File: src/rtl/regfile_sb.sv
// regfile_sb: general-purpose register file for the pipelined core.
//
// Two combinational read ports, one synchronous write port, optional
// same-cycle write-to-read forwarding, optional hardwired-zero R0 and a
// per-register busy scoreboard. After reset or a soft clear, a sequential
// sweep zeroes every entry before ready is raised.
//
// States:
//   ST_CLEAR | sweeping entries to zero, accesses ignored, reads return 0
//   ST_RUN   | normal operation, ready_o = 1
//
// Ports:
//   clk_i       rising-edge clock
//   rst_i       asynchronous reset, active-high
//   clr_i       soft clear request (honoured in ST_RUN)
//   rs1_i/rs2_i read addresses
//   rd1_o/rd2_o read data (combinational)
//   we_i        write enable
//   ws_i/wd_i   write address / write data
//   rsv_en_i    reserve rsv_addr_i (destination of an issued instruction)
//   rsv_addr_i  register to mark busy
//   busy1_o/2_o read operand has a pending producer
//   ready_o     block is in ST_RUN
module regfile_sb #(
    parameter int DATA_W  = 16,
    parameter int ADDR_W  = 3,
    parameter bit BYPASS  = 1'b1,
    parameter bit ZERO_R0 = 1'b1
) (
    input  logic              clk_i,
    input  logic              rst_i,
    input  logic              clr_i,
    input  logic [ADDR_W-1:0] rs1_i,
    input  logic [ADDR_W-1:0] rs2_i,
    output logic [DATA_W-1:0] rd1_o,
    output logic [DATA_W-1:0] rd2_o,
    input  logic              we_i,
    input  logic [ADDR_W-1:0] ws_i,
    input  logic [DATA_W-1:0] wd_i,
    input  logic              rsv_en_i,
    input  logic [ADDR_W-1:0] rsv_addr_i,
    output logic              busy1_o,
    output logic              busy2_o,
    output logic              ready_o
);

    localparam int DEPTH = 2 ** ADDR_W;

    typedef enum logic {
        ST_CLEAR = 1'b0,
        ST_RUN   = 1'b1
    } state_t;

    state_t              state_q, state_d;
    logic [ADDR_W-1:0]   cnt_q, cnt_d;
    logic [DEPTH-1:0]    busy_q, busy_d;
    logic [DATA_W-1:0]   mem_q [DEPTH];

    logic                mem_we;
    logic [ADDR_W-1:0]   mem_addr;
    logic [DATA_W-1:0]   mem_data;

    assign ready_o = (state_q == ST_RUN);

    // State, sweep counter and scoreboard
    always_ff @(posedge clk_i or posedge rst_i) begin
        if (rst_i) begin
            state_q <= ST_CLEAR;
            cnt_q   <= '0;
            busy_q  <= '0;
        end else begin
            state_q <= state_d;
            cnt_q   <= cnt_d;
            busy_q  <= busy_d;
        end
    end

    // Array contents are not reset; the sweep establishes them.
    always_ff @(posedge clk_i) begin
        if (mem_we) begin
            mem_q[mem_addr] <= mem_data;
        end
    end

    always_comb begin
        state_d  = state_q;
        cnt_d    = cnt_q;
        busy_d   = busy_q;
        mem_we   = 1'b0;
        mem_addr = ws_i;
        mem_data = wd_i;

        if (state_q == ST_CLEAR) begin
            // Sweep one entry per cycle; we/rsv_en/clr are ignored here.
            mem_we   = 1'b1;
            mem_addr = cnt_q;
            mem_data = '0;
            cnt_d    = cnt_q + ADDR_W'(1);
            if (cnt_q == ADDR_W'(DEPTH - 1)) begin
                state_d = ST_RUN;
            end
        end else begin
            if (clr_i) begin
                // Soft clear drops any write or reserve of this cycle.
                state_d = ST_CLEAR;
                cnt_d   = '0;
                busy_d  = '0;
            end else begin
                mem_we = we_i && !(ZERO_R0 && (ws_i == '0));
                if (we_i) begin
                    busy_d[ws_i] = 1'b0;
                end
                // Applied after the clear so a new producer supersedes the old one.
                if (rsv_en_i) begin
                    busy_d[rsv_addr_i] = 1'b1;
                end
                if (ZERO_R0) begin
                    busy_d[0] = 1'b0;
                end
            end
        end
    end

    function automatic logic fwd_hit(input logic [ADDR_W-1:0] a);
        return BYPASS && we_i && (ws_i == a);
    endfunction

    function automatic logic [DATA_W-1:0] read_port(input logic [ADDR_W-1:0] a);
        logic [DATA_W-1:0] v;
        v = mem_q[a];
        if (!ready_o) begin
            v = '0;
        end else if (ZERO_R0 && (a == '0)) begin
            v = '0;
        end else if (fwd_hit(a)) begin
            v = wd_i;
        end
        return v;
    endfunction

    // A forwarded operand is not a hazard. busy_q is all-zero during the sweep.
    function automatic logic busy_port(input logic [ADDR_W-1:0] a);
        return busy_q[a] && !fwd_hit(a);
    endfunction

    always_comb begin
        rd1_o   = read_port(rs1_i);
        rd2_o   = read_port(rs2_i);
        busy1_o = busy_port(rs1_i);
        busy2_o = busy_port(rs2_i);
    end

endmodule

File: config.mk
export PLATFORM = asap7
export DESIGN_NAME = regfile_sb
export DESIGN_NICKNAME = d
export VERILOG_FILES = /design/src/rtl/regfile_sb.sv
export SDC_FILE = /design/constraint.sdc
export NUM_CORES = 1
export LEC_CHECK = 0
export BUFFER_PORTS_ARGS = -buffer_cell BUFx2_ASAP7_75t_R
export CAP_MARGIN = 20
export CORE_UTILIZATION = 65
export CORNER = BC
export CTS_CLUSTER_DIAMETER = 30
export CTS_CLUSTER_SIZE = 16
export DETAILED_ROUTE_END_ITERATION = 10
export GPL_TIMING_DRIVEN = 0
export PLACE_DENSITY_LB_ADDON = 0.1
export SLEW_MARGIN = 20
export SYNTH_ARGS = -nofsm -noshare
export SYNTH_HDL_FRONTEND = slang
export SYNTH_SLANG_ARGS = --single-unit
File: constraint.sdc
# times in ps, capacitances in fF
create_clock -name clk_i -period 650 [get_ports clk_i]
set_clock_uncertainty 20 [all_clocks]
set_input_delay 0 -clock clk_i [delete_from_list [all_inputs] [get_ports clk_i]]
set_output_delay 0 -clock clk_i [all_outputs]
set_load 5 [all_outputs]
Word-level counts from Yosys, hierarchy flattened
Memories as Yosys holds them, arrays and structs flattened.
Cells that the tools add are included.
Word-level totals
  logic and storage cells: 61
  memories: 1
  output and inout bits: 35
  register bits: 12
  input port bits: 33
  memory bits (writable): 128
Memories
  mem_q: words 8, width 16, rd ports 2, clocked after memory_dff 0, wr ports 1, RTL line 57  | logic [DATA_W-1:0] mem_q [DEPTH];
Operators by class
  $lt $le $gt $ge: 6
  $add $sub $neg: 1
  bitwise operators: 3
  muxes and demuxes: 30
  reductions and logical operators: 13
  equal/unequal tests: 4
Operators by type and width (number)
  16-bit two-way mux: 7
  8-bit two-way mux: 5
  3-bit by 4-bit < comparator with 1-bit output, second input constant: 4
  1-bit two-way mux: 11
  3-bit logical NOT: 3
  3-bit two-way mux: 3
  8-bit AND: 1
  8-bit NOT: 1
  8-bit bitwise OR: 1
  1-bit logical AND: 7
  1-bit binary-select mux with 3-bit select: 2
  1-bit demux with 3-bit select: 2
  3-bit == test: 2
  3-bit by 1-bit >= comparator with 1-bit output, second input constant: 2
  3-bit by 1-bit adder with 3-bit output, second input constant: 1
  3-bit == test, second input constant: 1
  1-bit logical NOT: 3
  2-bit inequality test, second input constant: 1

Depth between registers and ports, before layout
Gate-level depths: netlist of the first run.
  depth after elaboration: 12
  depth in mapped cells: 8
  gate-level depth less buffers: 5

Least setup slack after synthesis of the first run
Ideal clock, no wire load.
  kind: reg2reg
  from: register state_q (netlist: ready_o)
  to: memory mem_q[1][1]
  arrival time: 178.1 ps
  cell stages (with the launch flop): 8
  setup time: 15.0 ps
  data required time: 615.0 ps
  setup slack: 436.8 ps
  path buffers: 2
  clock period less this slack: 213.2 ps
  cell sequence: DFFASRHQNx1 INVx1 BUFx2 AO32x1 NAND2x2 BUFx3 NAND2x1 OA21x2
Between the ends
  word-level cells in the longest chain between the ends: 3
  elaborated cells on any way between the ends: 5
  those cells by class: mux: 5
Ends and longest elaborated chain
  start: declaration: RTL line 54  | state_t state_q, state_d;
  start signal: assignment: RTL line 72  | state_q <= state_d;
  1-bit two-way mux: RTL line 93  | if (state_q == ST_CLEAR) begin
  1-bit two-way mux: RTL line 80  | if (mem_we) begin
  1-bit two-way mux (implied by the code): RTL line 81  | mem_q[mem_addr] <= mem_data;
  end: declaration: RTL line 57
Several ways; a longest one is shown, not always the timed one.

Final worst setup path of the first run
  from: register state_q (netlist: ready_o)
  to: output rd1_o[12]
Between the ends
  word-level cells in the longest chain between the ends: 1
Ends and longest elaborated chain
  16-bit two-way mux: RTL line 131  | if (!ready_o) begin
  end: declaration: RTL line 35  | output logic [DATA_W-1:0] rd1_o,
No other way between the ends.

==> impl_metrics.ini, run 1 <==
[setup_path]
crit_path_max_fanout = 10
path_class = reg2out
r2r_end = mem_q[1][10]$_DFFE_PP_
r2r_slack_ps = 401
crit_path_start_kind = flop
reg2reg_from = ready_o$_DFF_PP0_
critPathArrivalTime_ps = 282
worstPathRequired_ps = 630
reg2reg_depth = 8
end_kind = primary output

[logic_synthesis]
netlist.area_leader.share = 0.297
yosysWarnings = 1
yosysUniqueCellTypes = 34
synth_xor_xnor_area_share = 0.00915
synth_flop_cell = DFFHQNx1
synth_fa_ha_area_frac = 0
synth-simple-area-share = 0.254
synth_top_cell_by_area = DFFHQNx1
yosysSeqAreaShare = 0.330
synth_seq_cells = 139
async_flop_share = 0.0791
synth_area_um2 = 126
postSynthAreaPerCell_um2 = 0.120
synth_comb_area_leader = compound AO/OA/AOI/OAI gates
synthCells = 1049
synth_compound_gate_area_share = 0.325
synthTopCellsByArea = DFFHQNx1 30%, OA21x2 11%, NAND2x1 9.9%

[grt]
grt_pass1_vias = 9869
grt_remaining_overflow = 0
grt_start_max_net_pins = 17
grt_pass1_wl_um = 5200
grtUsageTotal = 0.167

[final_layout]
nNetsFinal = 1313
insertedDiodeCount = 0
ff_latch_area_um2 = 41.5
layout-drive-gt1-share = 0.494
syn2layout_area_growth_pct = 18.7
fillers = 982
layout.cells.non_filler = 1395
multiInputGateArea_um2 = 74.0

[pwr]
vdd_drop_max_mv = 3.83
total_power_mw = 2.00
powerDensity_nw_per_um2 = 13400
p_leak_nw = 101
seqPwrFrac = 0.373
swShare = 0.349
p_switching_mw = 0.698
p_comb_frac = 0.452
pwr-share-clk = 0.175
p_int_mw = 1.30

[die]
core_area_um2 = 191
start_util = 0.659
fp.dieH_um = 15.9
num_rows = 51
die_area_um2 = 253
boundaryPins = 68
die_w_um = 15.9

[timing]
worstMarginPinSlew_ps = 54.4
setup_tns_ps = 0
maxSlewHeadroom = 0.830
drv_slew = 0
max_freq_mhz = 3310
rsz0062_at_grt = no
setup_violations = 0
fin_ws_ps = 348
hold_violations = 0
fin_crit_sh = 0.464
period_needed_ps = 302

[placement]
io_buffer_count = 59
place_ws_ps = 421
gp_congestion = 0.607
dp.cells = 1220
hpwl_um = 2400

[min_path]
hold_class = in2reg
holdCritStartpoint = wd_i[15]
hold_end = mem_q[4][15]$_DFFE_PP_
hold_depth = 7

[cts]
cts.sinks = 139
clkTransAtPathRegs_ps = 14
cts_resized = 0
clock_latency_ps = 64
postCtsSetupBuffers = 0
hold_buffers = 143
cts_buffers = 17
cts-root-buf = BUFx4
cts_tree = done
cts_htree_levels = 4
clock_path_buffers = 2

[drt]
avgViaCountPerCell = 7.85
dr_wl_m3_um = 1790
remaining_drc_errors = 0
num_vias = 10952
drt_iter0_drc = 273
wl_per_cell_um = 2.50
wl_m2_um = 1110
ant_nets = 0
drtPass1Iterations = 6
wl_m4_um = 482
drt-total-wl_um = 3490

[outcome]
status = finished, final reports clean

[run]
maxCapViolations = 0
[area by class of cell]
class | count | share of cell area
buffer | 82 | 0.0512
clock buffer | 22 | 0.0299
clock inverter | 10 | 0.00644
inverter | 59 | 0.0177
multi-input combinational | 768 | 0.495
sequential | 139 | 0.278
tap | 102 | 0.0199
tie | 11 | 0.00322
timing repair buffer | 202 | 0.0986
[metrics by stage]
stage	cell area [um2]	utilization	hold slack (ps)
finish	149	0.782	3.86
global route	149	0.782	3.14
floorplan	126	-	-20.4
CTS	149	0.782	0.387
global placement	134	0.699	-4.22
detailed placement	134	0.699	-4.13
[power by group through the flow]
stage | registers (mW) | clock network (mW) | logic [mW]
3_5_place_dp | 0.756 | 0 | 0.836
2_1_floorplan | 0.740 | 0 | 0.750
4_1_cts | 0.746 | 0.349 | 0.890
6_report | 0.747 | 0.350 | 0.905
5_1_grt | 0.755 | 0.360 | 0.932
3_3_place_gp | 0.755 | 0 | 0.828
[kinds of logic after synthesis]
| group | count (synthesis) |
|---|---|
| compound gates | 402 |
| simple gates | 359 |
| buf+inv | 141 |
| flops | 139 |
| xor+xnor | 7 |
| other cells | 1 |
[Yosys cell counts (2+ instances only)]
master         n
OR3x1         36
BUFx3         19
AND4x1         3
DFFHQNx1     128
OAI21x1        7
DFFASRHQNx1   11
XOR2x2         4
NAND2x1      142
NAND2x2        2
BUFx6f        18
OA211x2       72
AO21x2        17
INVx1         57
BUFx4f         2
OR3x2          2
BUFx2         43
OR5x1          2
OA22x2         2
AO32x1         8
INVx3          2
AO21x1       131
OA21x2       134
XNOR2x1        2
AOI21x1       31
AND3x1        14
NOR3x1         2
NOR2x1        68
AND2x2        84
[critical path, stage by stage (launching register included)]
cell and delay [ps]:
DFFASRHQNx1 55, INVx1 21, BUFx2 28, AND2x2 26
BUFx2 27, OA21x2 19, OA21x2 17, BUFx2 20
[worst max-delay path by stage]
stage / startpoint / to / slack (ps) / depth (start not counted)
2_1_floorplan: ready_o$_DFF_PP0_ / mem_q[1][1]$_DFFE_PP_ / 437 / 7
3_3_place_gp: ready_o$_DFF_PP0_ / mem_q[1][7]$_DFFE_PP_ / 423 / 7
3_5_place_dp: ready_o$_DFF_PP0_ / mem_q[1][10]$_DFFE_PP_ / 421 / 7
4_1_cts: ready_o$_DFF_PP0_ / rd1_o[12] / 357 / 7
5_1_grt: ready_o$_DFF_PP0_ / rd1_o[12] / 341 / 7
6_report: ready_o$_DFF_PP0_ / rd1_o[12] / 348 / 7
[state kept, by name, indices dropped and copies added (netlist names)]
| name | count |
|---|---|
| mem_q | 128 |
| busy_q | 7 |
| cnt_q | 3 |
| ready_o | 1 |
[metal layers]
layer,part of all wire,global-route usage,vias up
M7,0,0,-
M6,0,0,0
M5,0.030,0.0365,0
M4,0.14,0.0404,111
M3,0.51,0.370,999
M2,0.32,0.360,5817
M1,-,-,4025
[cell usage in the layout, fill, tap and decap left out, types with 3 or more instances in the layout]
cell type,synthesis,routed
INVx3,2,5
OA21x2,134,134
INVx5,0,5
AO32x1,8,8
OA211x2,72,72
AO21x1,131,131
DFFHQNx1,128,128
NOR2x1,68,68
BUFx6f,18,18
AOI21x1,31,31
OAI21x1,7,7
NAND2x1,142,142
BUFx2,43,248
AND4x1,3,3
XOR2x2,4,4
AO21x2,17,17
DFFASRHQNx1,11,11
BUFx3,19,19
AND2x2,84,84
BUFx10,0,16
TIEHIx1,1,11
OR3x1,36,36
INVx1,57,57
AND3x1,14,14
No activity file was read; power rests on OpenSTA's default activity.
==> inputs of run 2 (changes only) <==
--- a/config.mk
+++ b/config.mk
@@ -7,7 +7,7 @@
 export LEC_CHECK = 0
 export BUFFER_PORTS_ARGS = -buffer_cell BUFx2_ASAP7_75t_R
 export CAP_MARGIN = 20
-export CORE_UTILIZATION = 65
+export CORE_UTILIZATION = 55
 export CORNER = BC
 export CTS_CLUSTER_DIAMETER = 30
 export CTS_CLUSTER_SIZE = 16
==> constraint.sdc (replaced) <==
# times in ps, capacitances in fF
create_clock -name clk_i -period 268 [get_ports clk_i]
set_clock_uncertainty 20 [all_clocks]
set_input_delay 0 -clock clk_i [delete_from_list [all_inputs] [get_ports clk_i]]
set_output_delay 0 -clock clk_i [all_outputs]
set_load 5 [all_outputs]
==> run 2 against run 1 <==
  * Flip-flop and latch count unchanged
  * Final cell count rose by 1.0%
  * Clock-buffer cell count is 5 higher
  * Combinational power increased by 150%
  * Via count decreased by 1.6%
  * Worst setup slack worse by 350 ps
  * Utilization down 11 points
  * Sequential power up 140%
  * Clock power increased to 2.8 times the previous value
  * Worst hold slack better by 1.5 ps
  * Design area rose by 1.1%
  * Wire length rose by 1.1%
  * Largest cell class unchanged
  * Highest routed layer unchanged
==> impl_metrics.ini, run 2 (same netlist as run 1, synthesis figures left out) <==
[setup_path]
reg2reg_depth = 11
r2r_slack_ps = 3
critical_path.top_delay_family = buffers and inverters
critPathMaxStageDelay_ps = 43
crit_start = ready_o$_DFF_PP0_
worstPathRequired_ps = 303
crit_buf_inv = 7
critPathArrivalTime_ps = 300
end_kind = flop
crit_path_start_kind = flop
cp_slowest_cell = DFFASRHQNx1
r2r_end = mem_q[7][8]$_DFFE_PP_
path_class = reg2reg
path_cells = BUFx3 -> BUFx3 -> AO32x1 -> BUFx2 -> BUFx6f -> BUFx2 -> OAI21x1 -> BUFx6f -> BUFx3 -> NAND2x1 -> OA21x2
reg2reg_from = ready_o$_DFF_PP0_
crit_path_max_fanout = 10
cpMostUsedCell = BUFx3

[die]
num_rows = 55
fp.dieH_um = 17.1
boundaryPins = 68
die_w_um = 17.1
core_area_um2 = 224
start_util = 0.563
die_area_um2 = 293

[timing]
period_needed_ps = 265
maxSlewHeadroom = 0.828
max_freq_mhz = 3770
setup_violations = 0
worstMarginPinSlew_ps = 54.9
drv_slew = 0
rsz0062_at_grt = yes
fin_crit_sh = 0.990
fin_hold_ws_ps = 5.34
hold_violations = 0

[drt]
drtPass1Iterations = 6
drt-total-wl_um = 3530
drt_iter0_drc = 183
wl_m4_um = 381
remaining_drc_errors = 0
wl_m2_um = 1270
wl_per_cell_um = 2.50
ant_nets = 0
num_vias = 10782
avgViaCountPerCell = 7.65
dr_wl_m3_um = 1800

[run]
maxCapViolations = 0

[grt]
grt_pass1_vias = 9579
grt_remaining_overflow = 0
grt_start_max_net_pins = 17
grtUsageTotal = 0.142
grt_pass1_wl_um = 5230

[min_path]
holdCritStartpoint = wd_i[11]
hold_class = in2reg
hold_depth = 7
hold_end = mem_q[3][11]$_DFFE_PP_

[final_layout]
fin_area_um2 = 151
insertedDiodeCount = 0
multiInputGateArea_um2 = 74.0
nNetsFinal = 1319
largest_register_ffs = 128
layout-drive-gt1-share = 0.497
syn2layout_area_growth_pct = 20.1
final_cell_mix = 245 x BUFx2, 142 x NAND2x1, 134 x OA21x2, 131 x AO21x1, 128 x DFFHQNx1
top_register = mem_q
fillers = 1210
ff_latch_area_um2 = 41.5
final_common_cell = BUFx2
largestRegisters = mem_q x128, busy_q x7, cnt_q x3

[placement]
gp_congestion = 0.605
hpwl_um = 2480
io_buffer_count = 59
post_dp_cell_area_um2 = 134

[pwr]
p_int_mw = 3.32
vdd_drop_max_mv = 10.3
pwr-share-clk = 0.193
seqPwrFrac = 0.362
swShare = 0.336
p_leak_nw = 103
p_switching_mw = 1.68
p_comb_frac = 0.445
powerDensity_nw_per_um2 = 33100

[cts]
cts_htree_levels = 4
cts.sinks = 139
cts_buffers = 17
cts_tree = done
cts-root-buf = BUFx4
clkTransAtPathRegs_ps = 12
clock_path_buffers = 2
clock_latency_ps = 64

[outcome]
status = finished, final reports clean
==> run 2: changes by cell type in the layout (fill, tap and decap cells not counted), sizes merged <==
cell and change:
INV -5, BUF +11
==> run 2: layer usage <==
layer  global-route usage  up-vias  share of wire
M4                 0.0362       73           0.11
M7                      0        -              0
M2                  0.319     5902           0.36
M1                      -     4037              -
M6                      0        0              0
M5                 0.0260        0          0.019
M3                  0.306      770           0.51
==> run 2: worst max-delay path by stage <==
stage / cells after the start / end / slack [ps]
3_5_place_dp: 7 / mem_q[1][9]$_DFFE_PP_ / 38
4_1_cts: 6 / rd1_o[5] / 9
2_1_floorplan: 7 / mem_q[1][1]$_DFFE_PP_ / 55
5_1_grt: 6 / rd1_o[12] / -0.3
6_report: 11 / mem_q[7][8]$_DFFE_PP_ / 3
3_3_place_gp: 7 / mem_q[1][8]$_DFFE_PP_ / 38
==> run 2: metrics by stage <==
step	power [mW]	utilization	setup TNS, ps	worst slack [ps]	std cells
after floorplan	3.61	-	0	54.8	1059
after global routing	5.12	0.675	-0.861	-0.345	1409
final	4.99	0.675	0	2.66	1409
after CTS	4.95	0.673	0	8.70	1404
after detailed placement	3.86	0.598	0	37.7	1228
after global placement	3.85	0.598	0	38.2	1228
==> run 2: tightest hold or removal path, stage by stage <==
cell and delay (ps):
BUFx2 11, BUFx2 13, BUFx2 14, BUFx2 13, AND2x2 12, BUFx2 18
OA21x2 18
==> run 2: final cells by class <==
| type | count | area share |
|---|---|---|
| multi-input cells | 768 | 0.490 |
| flip-flops and latches | 139 | 0.275 |
| repair buffers | 210 | 0.102 |
| plain buffers | 80 | 0.0498 |
| clock buffers | 27 | 0.0390 |
| well taps | 110 | 0.0212 |
| inverters | 59 | 0.0175 |
| tie cells | 11 | 0.00318 |
| clock inverters | 5 | 0.00261 |
==> run 2: timing repair <==
item | in CTS | in global routing
endpoints found under the hold margin | 134 | 0
resized for setup | 1 | 0
setup buffers | 1 | 5
hold buffers | 145 | 0
setup endpoints to repair | 20 | 6
==> run 2: power by group through the flow <==
| stage | registers (mW) | logic (mW) | clock network (mW) |
|---|---|---|---|
| 2_1_floorplan | 1.79 | 1.82 | 0 |
| 3_3_place_gp | 1.83 | 2.02 | 0 |
| 3_5_place_dp | 1.83 | 2.03 | 0 |
| 4_1_cts | 1.81 | 2.18 | 0.967 |
| 5_1_grt | 1.83 | 2.29 | 0.992 |
| 6_report | 1.81 | 2.22 | 0.966 |
==> inputs of run 3 (changes only) <==
--- a/config.mk
+++ b/config.mk
@@ -14,6 +14,7 @@
 export DETAILED_ROUTE_END_ITERATION = 10
 export GPL_TIMING_DRIVEN = 0
 export PLACE_DENSITY_LB_ADDON = 0.1
+export REMOVE_ABC_BUFFERS = 1
 export SLEW_MARGIN = 20
 export SYNTH_ARGS = -nofsm -noshare
 export SYNTH_HDL_FRONTEND = slang
==> run 3 against run 2 <==
  * Sequential share of layout area is 1.0 points higher
  * Largest cell class unchanged
  * Maximum frequency shrank 0.86%
  * Combinational power decreased by 8%
  * Wire length fell by 11%
  * First-iteration DRC count decreased by 4.9%
  * Largest power group unchanged
==> impl_metrics.ini, run 3 (same netlist as run 1, synthesis figures left out) <==
[outcome]
status = finished, final reports clean

[pwr]
p_comb_frac = 0.435
p_int_mw = 3.08
seqPwrFrac = 0.381
swShare = 0.347
p_switching_mw = 1.63
vdd_drop_max_mv = 8.21
pwr-share-clk = 0.183
powerDensity_nw_per_um2 = 32300
p_leak_nw = 98.1

[cts]
clock_latency_ps = 67
clkTransAtPathRegs_ps = 14
cts.sinks = 139
cts_buffers = 17
clock_path_buffers = 2
cts_htree_levels = 4
cts-root-buf = BUFx4
cts_tree = done

[drt]
num_vias = 10137
dr_wl_m3_um = 1610
wl_m2_um = 1190
ant_nets = 0
wl_m4_um = 288
drt-total-wl_um = 3140
drt_iter0_drc = 174
remaining_drc_errors = 0
drtPass1Iterations = 4
wl_per_cell_um = 2.35
avgViaCountPerCell = 7.58

[grt]
grtUsageTotal = 0.126
grt_remaining_overflow = 0
grt_start_max_net_pins = 43
grt_pass1_wl_um = 4700
use_m2 = 0.285
grt-busiest-layer = M2
grt_pass1_vias = 8999
use_m4 = 0.0233
grtUsagem3 = 0.274

[setup_path]
path_cells = BUFx6f -> NOR2x2 -> AO32x2 -> NAND2x2 -> OA21x2
crit_path_start_kind = flop
crit_path_max_fanout = 32
worstPathRequired_ps = 301
cp_slowest_cell = NAND2x2
critPathMaxStageDelay_ps = 62
path_class = reg2reg
critPathArrivalTime_ps = 300
end_kind = flop

[timing]
maxSlewHeadroom = 0.445
fin_crit_sh = 0.999
hold_violations = 0
setup_violations = 0
period_needed_ps = 268
worstMarginPinSlew_ps = 177
fin_ws_ps = 0.344
rsz0062_at_grt = yes
max_freq_mhz = 3740
drv_slew = 0

[final_layout]
final_cell_mix = 197 x BUFx2, 142 x NAND2x1, 134 x OA21x2, 131 x AO21x1, 128 x DFFHQNx1
final_common_cell = BUFx2
largest_register_ffs = 128
largestRegisters = mem_q x128, busy_q x7, cnt_q x3
fin_area_um2 = 146
layout-drive-gt1-share = 0.472
syn2layout_area_growth_pct = 15.9
nNetsFinal = 1248
top_register = mem_q
fillers = 1245
insertedDiodeCount = 0

[placement]
post_dp_cell_area_um2 = 128
place_ws_ps = -121
io_buffer_count = 67
hpwl_um = 1690
gp_congestion = 0.546

[min_path]
hold_class = in2reg

[die]
die_area_um2 = 293
core_area_um2 = 224
die_w_um = 17.1
start_util = 0.563
num_rows = 55
fp.dieH_um = 17.1
boundaryPins = 68

[run]
maxCapViolations = 0
[run 3: cell count changes in the layout (fill, tap and decap cells not counted), moves of 4 or more]
cell	before	now
BUFx2	245	197
BUFx4f	6	0
BUFx6f	19	8
INVx5	1	5
BUFx3	25	7
BUFx16f	0	4
[run 3: power groups by stage]
| stage | Sequential (mW) | Combinational (mW) | Clock, mW |
|---|---|---|---|
| 2_1_floorplan | 1.80 | 1.67 | 0 |
| 3_3_place_gp | 1.83 | 1.90 | 0 |
| 3_5_place_dp | 1.83 | 1.91 | 0 |
| 4_1_cts | 1.80 | 2.03 | 0.863 |
| 5_1_grt | 1.82 | 2.13 | 0.892 |
| 6_report | 1.80 | 2.05 | 0.864 |
[run 3: path summary, 6_finish.rpt]
kind                                            start               endpoint  slack, ps  cells past startpoint
worst max register to register      ready_o$_DFF_PP0_  mem_q[3][6]$_DFFE_PP_        0.3                      5
worst min-delay path                          wd_i[4]  mem_q[6][4]$_DFFE_PP_        0.6                      7
max in group asynchronous                       rst_i  busy_q[3]$_DFFE_PP0P_        208                      9
worst min register to register  mem_q[0][9]$_DFFE_PP_  mem_q[0][9]$_DFFE_PP_         17                      1
min in group asynchronous                       rst_i      ready_o$_DFF_PP0_          1                      9
worst max-delay path                ready_o$_DFF_PP0_  mem_q[3][6]$_DFFE_PP_        0.3                      5
[run 3: what timing repair did]
| action | in CTS | in global routing |
|---|---|---|
| hold buffers | 128 | 3 |
| setup buffers | 11 | 2 |
| pin swaps | 3 | 5 |
| gates cloned | 2 | 2 |
| setup endpoints to repair | 145 | 93 |
| hold endpoints to repair | 134 | 10 |
| gates resized for setup | 11 | 6 |
[run 3: layer usage]
layer	vias to the layer above	share of wire
M3	622	0.51
M1	3897	-
M2	5549	0.38
M7	-	0
M6	0	0
M5	0	0.018
M4	69	0.092
[run 3: layout make-up]
cell class,count,area [um2],share of cell area
well taps,110,3.21,0.0220
multi-input cells,770,74.8,0.513
repair buffers,216,17.5,0.120
clock inverters,11,0.962,0.00660
tie cells,11,0.481,0.00330
repair inverters,1,0.0583,0.000400
clock buffers,21,4.55,0.0312
inverters,59,2.74,0.0188
flip-flops and latches,139,41.5,0.285
[run 3: per-stage QoR]
stage | power (mW) | utilization | TNS [ps] | instances | hold WS, ps
after floorplan | 3.47 | - | -5776 | 977 | -20.4
after global placement | 3.72 | 0.566 | -15449 | 1154 | -3.91
after detailed placement | 3.73 | 0.572 | -11849 | 1158 | -4.14
after CTS | 4.69 | 0.648 | 0 | 1331 | 0.0105
after global routing | 4.84 | 0.652 | -25.8 | 1338 | 0.946
final | 4.71 | 0.652 | 0 | 1338 | 0.578
[run 3: worst max-delay path, delay by kind of cell, from the launching register on]
| kind | cells | cell delay, ps |
|---|---|---|
| compound gates | 2 | 74 |
| buf+inv | 1 | 18 |
| flops | 1 | 51 |
| simple gates | 2 | 74 |
